## src/rtl/y_serial_adder.sv

```systemverilog
// rtl/y_serial_adder.sv - bit-serial adder/subtractor, one full-adder cell, LSB first
module y_serial_adder #(
  parameter int W = 8
) (
  input  logic         clk,
  input  logic         reset,
  input  logic         start,
  input  logic [W-1:0] a,
  input  logic [W-1:0] b,
  input  logic         sub,
  output logic         busy,
  output logic         done,
  output logic [W-1:0] z,
  output logic         cout,
  output logic         ovf
);
  localparam int CW = $clog2(W);
  localparam logic [CW-1:0] LAST = CW'(W - 1);

  typedef enum logic [1:0] {IDLE, RUN, DONE} state_t;

  state_t        state;
  logic [W-1:0]  a_sh;
  logic [W-1:0]  b_sh;
  logic [W-1:0]  r_sh;
  logic          carry;
  logic [CW-1:0] cnt;

  logic          s_bit;
  logic          c_next;
  logic [W-1:0]  r_next;

  always_comb begin
    s_bit  = a_sh[0] ^ b_sh[0] ^ carry;
    c_next = (a_sh[0] & b_sh[0]) | ((a_sh[0] ^ b_sh[0]) & carry);
    r_next = {s_bit, r_sh[W-1:1]};
  end

  // Result bits accumulate in r_sh; z is only loaded once the last bit is in.
  always_ff @(posedge clk or posedge reset) begin
    if (reset) begin
      state <= IDLE;
      a_sh  <= '0;
      b_sh  <= '0;
      r_sh  <= '0;
      carry <= 1'b0;
      cnt   <= '0;
      busy  <= 1'b0;
      done  <= 1'b0;
      z     <= '0;
      cout  <= 1'b0;
      ovf   <= 1'b0;
    end else begin
      unique case (state)
        IDLE, DONE: begin
          done <= 1'b0;
          if (start) begin
            a_sh  <= a;
            b_sh  <= sub ? ~b : b;
            carry <= sub;
            r_sh  <= '0;
            cnt   <= '0;
            busy  <= 1'b1;
            state <= RUN;
          end else begin
            state <= IDLE;
          end
        end
        RUN: begin
          a_sh  <= a_sh >> 1;
          b_sh  <= b_sh >> 1;
          r_sh  <= r_next;
          carry <= c_next;
          cnt   <= cnt + 1'b1;
          if (cnt == LAST) begin
            // carry still holds the carry into the MSB here
            z     <= r_next;
            cout  <= c_next;
            ovf   <= carry ^ c_next;
            busy  <= 1'b0;
            done  <= 1'b1;
            cnt   <= '0;
            state <= DONE;
          end
        end
        default: state <= IDLE;
      endcase
    end
  end
endmodule

```

## config.mk

```make
export PLATFORM = ihp-sg13g2
export DESIGN_NAME = y_serial_adder
export DESIGN_NICKNAME = d
export VERILOG_FILES = /design/src/rtl/y_serial_adder.sv
export SDC_FILE = /design/constraint.sdc
export NUM_CORES = 1
export LEC_CHECK = 0
export ABC_AREA = 1
export BUFFER_PORTS_ARGS = -buffer_cell sg13g2_buf_4
export CORE_ASPECT_RATIO = 0.9
export CORE_MARGIN = 22
export CORE_UTILIZATION = 55
export DETAILED_ROUTE_END_ITERATION = 6
export PLACE_DENSITY_LB_ADDON = 0.3
export SETUP_SLACK_MARGIN = 0.4
export SYNTH_ARGS = -nofsm -noshare
export SYNTH_HDL_FRONTEND = slang
export SYNTH_SLANG_ARGS = --single-unit
export TNS_END_PERCENT = 50
```

## constraint.sdc

```tcl
create_clock -name clk -period 1.3 [get_ports clk]
set_input_delay 0.13 -clock clk [delete_from_list [all_inputs] [get_ports clk]]
set_output_delay 0.13 -clock clk [all_outputs]
set_load 0.005 [all_outputs]
```

==> summary.txt, run 1 <==
Status
  – Status: finished, final reports clean

Synthesis
  – Synthesized instance count: 196
  – Mapped Area: 0.00337 sq mm
  – Ys flop type: dfrbpq_1
  – Syn nets: 216
  – Top-area cell type share of the netlist area: 0.595
  – Flops & latches, synth: 41
  – Top post-synthesis cells by area: dfrbpq_1 60%, nand2_1 12%, o21ai_1 6.7%
  – Count leader, synth: nand2_1
  – Synth cell types: 22
  – Post-synth top area cell: dfrbpq_1
  – Leading cell types by count after synthesis: 55 x nand2_1, 41 x dfrbpq_1, 25 x o21ai_1, 23 x inv_1, 10 x nand3_1
  – YS warnings: 1
  – Avg Inst Size Synth: 17.2 sq um
  – Sequential cell area fraction in the yosys report: 0.595

Critical path
  – WS Path Type: reg -> reg
  – CP arrival: 1050 ps
  – Critical path launch point type: register
  – Worst Path Buf+Inv: 2
  – CP delay by family, top: simple AND/OR/NAND/NOR gates
  – FF-to-FF End: z[6]$_DFFE_PP0P_
  – Cell with the largest stage delay on the worst path: nand3_1
  – Slowest Stage Delay on Critical Path: 200 ps
  – R2r setup slk: 330 ps
  – CP startpoint: state[0]$_DFFE_PP0P_
  – Required @ worst endpoint: 1380 ps
  – Crit-path max FO: 8
  – Element type at the critical path end: register
  – Reg2reg path depth: 5
  – Worst-path cell chain: inv_2 > nor2_2 > nand3_1 > buf_2 > o21ai_1
  – Reg2reg start: state[0]$_DFFE_PP0P_

CTS
  – Clock Latency Late Sink: 220 ps
  – Clk slew on worst S/H paths: 40 ps
  – CTS Hold Bufs: 0
  – H-tree Lvls: 3
  – Clk buf depth: 2
  – Root Buffer: buf_4
  – TritonCTS clock tree: done
  – Num CTS Buffers: 9
  – CTS sink cnt: 41

STA
  – Final Max Tran Viols: 0
  – Hold slack final: 77.0 ps
  – Fin. Hold Viols: 0
  – Worst rel slew slack: 0.906
  – Highest Clock Rate: 1030 MHz
  – Max-fanout violation count: 0
  – Worst slew pin tran: 234 ps
  – Unrepaired setup endpoints after global routing: true
  – Number of setup violations in the final report: 0
  – Tcrit/Tclk final: 0.743
  – Min Clock Period, post-route: 966 ps
  – TNS Setup: 0 ps
  – Fin Clk Skew: 2.85 ps
  – Worst setup margin: 334 ps

Drt
  – Vias per cell: 5.82
  – Wire per inst: 23.9 um
  – Final antenna-violating net count: 0
  – Initial drt markers: 94
  – Via count: 1,549
  – DRT Pass-1 Iters: 4
  – Drt drc: 0
  – Final wirelength: 6.36 mm

Place
  – Gpl congestion: 0.503
  – Port bufs: 31
  – Place WS: 257 ps
  – Cells after DPL: 237
  – Post-DP HPWL: 4.72 mm

Die
  – Starting density of the core: 0.572
  – IO Pins: 32
  – Die width: 127 um
  – Site Rows: 19
  – Core Footprint: 0.00589 sq mm
  – Die height: 118 um
  – Tap cells: 0
  – DIE AREA: 0.0150 sq mm

Min path
  – HP Class: in -> reg
  – Worst hold start: a[7]
  – Worst Hold End: a_sh[7]$_DFFE_PP0P_
  – Worst hold path stage count: 3

GRT
  – First-pass GRT wire length: 9.71 mm
  – Vias in the first global route: 1,523
  – Largest net degree at the start of global routing: 9
  – Gr ovfl total: 0
  – Initial antenna violation count: 0
  – Gr usage total: 0.0595

Finish
  – Post-Layout Cell Count: 266
  – Antenna diodes: 0
  – Layout Nets: 281
  – Final core occ: 0.711
  – Fillers: 247
  – Share of cells above drive strength 1: 0.248
  – Synth-to-Final Area Change: 24.2%

Pwr
  – Maximum VDD drop: 21.7 mV
  – Pwr Density: 1120 mW/mm^2
  – Leakage power: 141 nW

Run
  – Max Cap Violations: 0
-- worst max-delay path by stage --
stage	cells after the start	slack, ps	endpoint
floorplan	6	530	busy$_DFFE_PP0P_
finish	5	330	z[6]$_DFFE_PP0P_
CTS	5	390	z[6]$_DFFE_PP0P_
detailed placement	7	260	b_sh[4]$_DFFE_PP0P_
global route	5	280	z[6]$_DFFE_PP0P_
global placement	7	340	b_sh[3]$_DFFE_PP0P_
-- metrics by stage --
stage / instance area [sq um] / power (W)
2_1_floorplan: 3380 / 0.00346
3_3_place_gp: 3820 / 0.00379
3_5_place_dp: 3820 / 0.00389
4_1_cts: 4050 / 0.00453
5_1_grt: 4190 / 0.00494
6_report: 4190 / 0.00470
-- area by class of cell --
class                   instances  area, sq um  area share
inverters                      25          147      0.0351
multi-input cells             120         1080       0.258
repair buffers                 64          780       0.186
clock inverters                 7         38.1     0.00909
flip-flops and latches         41         2010       0.480
clock buffers                   9          131      0.0312
-- registers in the layout, summed over array words and instances (netlist names) --
signal / flops
r_sh: 7
done: 1
busy: 1
z: 8
b_sh: 8
state: 2
ovf: 1
cnt: 3
a_sh: 8
cout: 1
carry: 1
-- cells by family (layout without fill, tap and decap cells) --
family          after synthesis  count (layout)  synth area share
simple gates                 73              73             0.168
flops                        41              41             0.595
compound gates               38              38             0.110
buf+inv                      35             105            0.0882
xor+xnor                      9               9            0.0387
-- timing repair --
action                     4_1_cts  5_1_grt
gates resized for setup         11       15
pin swaps                        2        5
setup buffers                    4        9
setup endpoints to repair       35       35
-- worst min-delay path: stages --
cell,delay (ps)
buf_4,60
inv_1,30
o21ai_1,50
-- layout by cell type, fill, tap and decap left out --
cell type and count:
nand2_1 52, buf_4 42, dfrbpq_1 39, inv_1 28, o21ai_1 25, buf_1 21
nand3_1 10, a22oi_1 8, xor2_1 7, buf_2 6, nand2_2 4, buf_8 4
nor2_2 3, inv_2 3, a21o_1 3, a21oi_1 2, xnor2_1 2, dfrbpq_2 2
inv_4 1, nor2b_2 1, nor3_1 1, nor2_1 1, nand2b_1 1
-- layer usage --
layer | wire length, um | vias up | global-route usage
Metal3 | 2630 | 51 | 0.0898
Metal5 | 0 | - | 0
Metal1 | - | 792 | -
Metal2 | 3460 | 706 | 0.155
Metal4 | 274 | 0 | 0.00189
-- report_power, final --
part	switching, W	total (W)	internal, W
sequential	0.000214	0.00269	0.00247
combinational	0.000750	0.00146	0.000708
clock	0.000284	0.000554	0.000270
Note: power is estimated with default switching activity, not from simulation.
==> inputs of run 2 (changes only) <==
- clock period: 1.3 -> 1 ns (I/O delays scaled with it)
==> summary.txt, run 2 (same netlist as run 1, synthesis figures left out) <==
Critical path
  – Element type at the critical path end: register
  – WS Path Type: reg -> reg
  – Crit-path max FO: 8
  – CP arrival: 960 ps
  – Required @ worst endpoint: 1090 ps
  – Critical path launch point type: register

Place
  – Place WS: 75.2 ps
  – Gpl congestion: 0.517
  – Post-DP HPWL: 4.37 mm
  – Port bufs: 31

Pwr
  – Pwr Total: 0.00622 W
  – Maximum VDD drop: 16.8 mV
  – Pwr Density: 1450 mW/mm^2
  – Leakage power: 135 nW

CTS
  – H-tree Lvls: 3
  – Root Buffer: buf_4
  – CTS Hold Bufs: 0
  – Clk slew on worst S/H paths: 40 ps
  – Num CTS Buffers: 9
  – CTS sink cnt: 41
  – Clock Latency Late Sink: 220 ps
  – Clk buf depth: 2
  – TritonCTS clock tree: done

STA
  – Hold slack final: 52.8 ps
  – Tcrit/Tclk final: 0.873
  – Fin Clk Skew: 4.25 ps
  – Final Max Tran Viols: 0
  – Worst setup margin: 127 ps
  – Min Clock Period, post-route: 873 ps
  – Worst rel slew slack: 0.901
  – Unrepaired setup endpoints after global routing: true
  – TNS Setup: 0 ps
  – Highest Clock Rate: 1150 MHz
  – Max-fanout violation count: 0
  – Fin. Hold Viols: 0
  – Worst slew pin tran: 248 ps
  – Number of setup violations in the final report: 0

GRT
  – Initial antenna violation count: 0
  – Largest net degree at the start of global routing: 9
  – First-pass GRT wire length: 9.64 mm
  – Gr ovfl total: 0
  – Gr usage total: 0.0584
  – Vias in the first global route: 1,551

Drt
  – DRT Pass-1 Iters: 4
  – Wire per inst: 22.8 um
  – Routed Metal2 length: 3.43 mm
  – DR WL Metal3: 2.48 mm
  – Via count: 1,527
  – Final wirelength: 6.16 mm
  – Vias per cell: 5.66
  – Initial drt markers: 63
  – Final antenna-violating net count: 0
  – Routed wl Metal4: 222 um
  – Drt drc: 0

Min path
  – HP Class: in -> reg

Finish
  – Synth-to-Final Area Change: 27.5%
  – Multi-input gate area: 0.00112 sq mm
  – Fillers: 250
  – Storage cell area: 0.00201 sq mm
  – Layout Nets: 285
  – Share of cells above drive strength 1: 0.300
  – Most common cell after layout, fill and taps aside: nand2_1
  – Biggest regs: a_sh: 8 flops, b_sh: 8 flops, z: 8 flops
  – Final core occ: 0.730
  – Highest-count cells in the layout ignoring fill and taps: 42 x nand2_1, 41 x buf_4, 38 x dfrbpq_1, 28 x inv_1, 25 x o21ai_1
  – Antenna diodes: 0

Die
  – Starting density of the core: 0.572
  – Die width: 127 um
  – Site Rows: 19
  – DIE AREA: 0.0150 sq mm
  – Core Footprint: 0.00589 sq mm
  – Tap cells: 0
  – Die height: 118 um
  – IO Pins: 32

Status
  – Status: finished, final reports clean

Run
  – Max Cap Violations: 0
run 2: cell count changes in the layout (fill, tap and decap cells not counted), sizes merged:
cell / before / now
buf: 73 / 77
run 2: where the power goes:
group          total (W)  switching (W)  internal [W]
logic            0.00200       0.000992       0.00101
clock network   0.000719       0.000368      0.000351
registers        0.00350       0.000283       0.00322
run 2: critical path, stage by stage (launching register included):
cell	delay [ps]
dfrbpq_2	200
inv_2	30
nor2_2	90
buf_1	100
buf_2	120
nand3_1	130
o21ai_1	70
run 2: path summary, 6_finish.rpt:
check	to	slack, ps	startpoint	cells after the start
worst max-delay path	cnt[1]$_DFFE_PP0P_	130	state[0]$_DFFE_PP0P_	6
worst min-delay path	a_sh[7]$_DFFE_PP0P_	50	a[7]	3
worst max register to register	cnt[1]$_DFFE_PP0P_	130	state[0]$_DFFE_PP0P_	6
worst min register to register	r_sh[1]$_DFFE_PP0P_	290	r_sh[2]$_DFFE_PP0P_	2
max in group asynchronous	b_sh[2]$_DFFE_PP0P_	600	reset	3
min in group asynchronous	r_sh[7]$_DFFE_PP0P_	190	reset	3
run 2: layout make-up:
type / instances / area share
clock buffers: 9 / 0.0304
flip-flops and latches: 41 / 0.468
repair buffers: 68 / 0.196
multi-input cells: 120 / 0.261
clock inverters: 7 / 0.00885
inverters: 25 / 0.0350
run 2: through the flow:
stage | instance area (sq um) | instances
2_1_floorplan | 3390 | 196
3_3_place_gp | 3840 | 237
3_5_place_dp | 3840 | 237
4_1_cts | 4190 | 262
5_1_grt | 4300 | 270
6_report | 4300 | 270
run 2: timing repair:
action	in CTS	in global routing
pin swaps	6	4
setup buffers	9	8
endpoints found under the setup margin	53	53
resized for setup	23	13
run 2: per-layer routing:
| metal | vias up | GRT usage | share of wire |
|---|---|---|---|
| Metal5 | - | 0 | 0.0039 |
| Metal1 | 805 | - | - |
| Metal4 | 3 | 0 | 0.036 |
| Metal3 | 46 | 0.0877 | 0.40 |
| Metal2 | 673 | 0.154 | 0.56 |
==> inputs of run 3 (changes only) <==
- CORE_UTILIZATION: 55 -> 40
==> summary.txt, run 3 (same netlist as run 1, synthesis figures left out) <==
Status
  – Status: finished, final reports clean

Critical path
  – Slowest Stage Delay on Critical Path: 200 ps
  – Required @ worst endpoint: 1100 ps
  – Element type at the critical path end: register
  – Reg2reg path depth: 6
  – Critical path launch point type: register
  – Cell with the largest stage delay on the worst path: dfrbpq_2
  – Worst Path Buf+Inv: 3
  – R2r setup slk: 130 ps
  – WS Path Type: reg -> reg
  – FF-to-FF End: z[0]$_DFFE_PP0P_
  – Crit-path max FO: 6
  – Worst-path cell chain: inv_2 > nor2_2 > nand3_1 > buf_2 > buf_8 > o21ai_1
  – Reg2reg start: state[0]$_DFFE_PP0P_
  – CP delay by family, top: buffers and inverters
  – CP arrival: 970 ps

STA
  – Max-fanout violation count: 0
  – TNS Setup: 0 ps
  – Tcrit/Tclk final: 0.870
  – Worst rel slew slack: 0.907
  – Worst slew pin tran: 234 ps
  – Fin. Hold Viols: 0
  – Number of setup violations in the final report: 0
  – Final Max Tran Viols: 0
  – Min Clock Period, post-route: 870 ps
  – Fin Clk Skew: 4.44 ps
  – Unrepaired setup endpoints after global routing: true
  – Highest Clock Rate: 1150 MHz

CTS
  – H-tree Lvls: 3
  – Clock Latency Late Sink: 220 ps
  – Clk buf depth: 2
  – Num CTS Buffers: 9
  – TritonCTS clock tree: done
  – Root Buffer: buf_4
  – CTS Hold Bufs: 0
  – Clk slew on worst S/H paths: 40 ps
  – CTS sink cnt: 41

Pwr
  – Clk pwr share: 0.116
  – Sequential share of power: 0.556
  – Switching pwr: 0.00157 W
  – Gate power share: 0.328
  – Leakage power: 258 nW
  – Maximum VDD drop: 10.7 mV
  – Pwr Total: 0.00624 W
  – Pint: 0.00467 W
  – Pwr Density: 1440 mW/mm^2
  – Sw Ratio: 0.251

Drt
  – DRT Pass-1 Iters: 4
  – Vias per cell: 5.28
  – Initial drt markers: 54
  – Wire per inst: 22.1 um
  – Top Layer Used: Metal5
  – Drt drc: 0
  – DR WL Metal3: 2.51 mm
  – Via count: 1,431
  – Routed wl Metal4: 170 um
  – Final wirelength: 5.98 mm
  – Routed Metal2 length: 3.29 mm
  – Final antenna-violating net count: 0

Finish
  – Synth-to-Final Area Change: 28.9%
  – Post-Layout Cell Count: 271
  – Fillers: 449
  – Final core occ: 0.542
  – Most common cell after layout, fill and taps aside: nand2_1
  – Storage cell area: 0.00201 sq mm
  – Biggest regs: a_sh: 8 flops, b_sh: 8 flops, z: 8 flops
  – Highest-count cells in the layout ignoring fill and taps: 46 x nand2_1, 43 x buf_4, 39 x dfrbpq_1, 28 x inv_1, 25 x o21ai_1
  – Multi-input gate area: 0.00112 sq mm
  – Layout Nets: 286
  – Share of cells above drive strength 1: 0.314
  – Antenna diodes: 0
  – Final instance area: 0.00435 sq mm

Place
  – Post-DP HPWL: 4.31 mm
  – Cell Area, Placed: 0.00385 sq mm
  – Port bufs: 31
  – Cells after DPL: 239
  – Gpl congestion: 0.493

GRT
  – Gr ovfl total: 0
  – Largest net degree at the start of global routing: 9
  – Vias in the first global route: 1,543
  – First-pass GRT wire length: 9.56 mm
  – Initial antenna violation count: 0
  – Gr usage total: 0.0471

Die
  – Site Rows: 22
  – Die height: 131 um
  – Die width: 141 um
  – DIE AREA: 0.0185 sq mm
  – Starting density of the core: 0.421
  – Tap cells: 0
  – Core Footprint: 0.00802 sq mm
  – IO Pins: 32

Min path
  – HP Class: in -> reg
  – Worst hold path stage count: 3
  – Worst hold start: a[7]
  – Worst Hold End: a_sh[7]$_DFFE_PP0P_

Run
  – Max Cap Violations: 0
==> run 3: tightest hold or removal path: stages <==
cell	delay, ps
buf_4	60
inv_1	30
o21ai_1	50
==> run 3: through the flow <==
step / hold WS, ps / worst slack [ps]
floorplan: 210 / 246
global placement: 273 / 90.4
detailed placement: 280 / 56.6
CTS: 36.5 / 133
global route: 33.4 / 60.5
finish: 47.5 / 130
==> run 3: power groups by stage <==
stage                     logic [W]  clock network (W)  registers, W
final                       0.00205           0.000722       0.00347
after global routing        0.00228           0.000821       0.00353
after CTS                   0.00183           0.000747       0.00348
after detailed placement    0.00153                  0       0.00350
after global placement      0.00150                  0       0.00349
after floorplan             0.00108                  0       0.00343
==> run 3: final cells by class <==
type                    count  area share
clock buffers               9      0.0300
multi-input cells         120       0.257
flip-flops and latches     41       0.463
repair buffers             69       0.207
clock inverters             7     0.00876
inverters                  25      0.0346
==> run 3: how the worst max path moves through the flow <==
| stage | start | end | slack (ps) | depth (start not counted) |
|---|---|---|---|---|
| final | state[0]$_DFFE_PP0P_ | z[0]$_DFFE_PP0P_ | 130 | 6 |
| after CTS | state[0]$_DFFE_PP0P_ | z[4]$_DFFE_PP0P_ | 130 | 6 |
| after global routing | state[0]$_DFFE_PP0P_ | b_sh[3]$_DFFE_PP0P_ | 60 | 8 |
| after detailed placement | state[0]$_DFFE_PP0P_ | z[5]$_DFFE_PP0P_ | 60 | 5 |
| after floorplan | state[0]$_DFFE_PP0P_ | busy$_DFFE_PP0P_ | 250 | 6 |
| after global placement | state[0]$_DFFE_PP0P_ | z[5]$_DFFE_PP0P_ | 90 | 5 |
==> run 3: what timing repair did <==
item / CTS / global route
pin swaps: 7 / 5
setup buffers: 13 / 3
setup endpoints to repair: 53 / 53
gates resized for setup: 22 / 19
endpoints found under the hold margin: 0 / 0
==> run 3: layer usage <==
metal   GRT usage  vias up
Metal3     0.0744       19
Metal2      0.119      608
Metal5          0        -
Metal1          -      801
Metal4          0        3
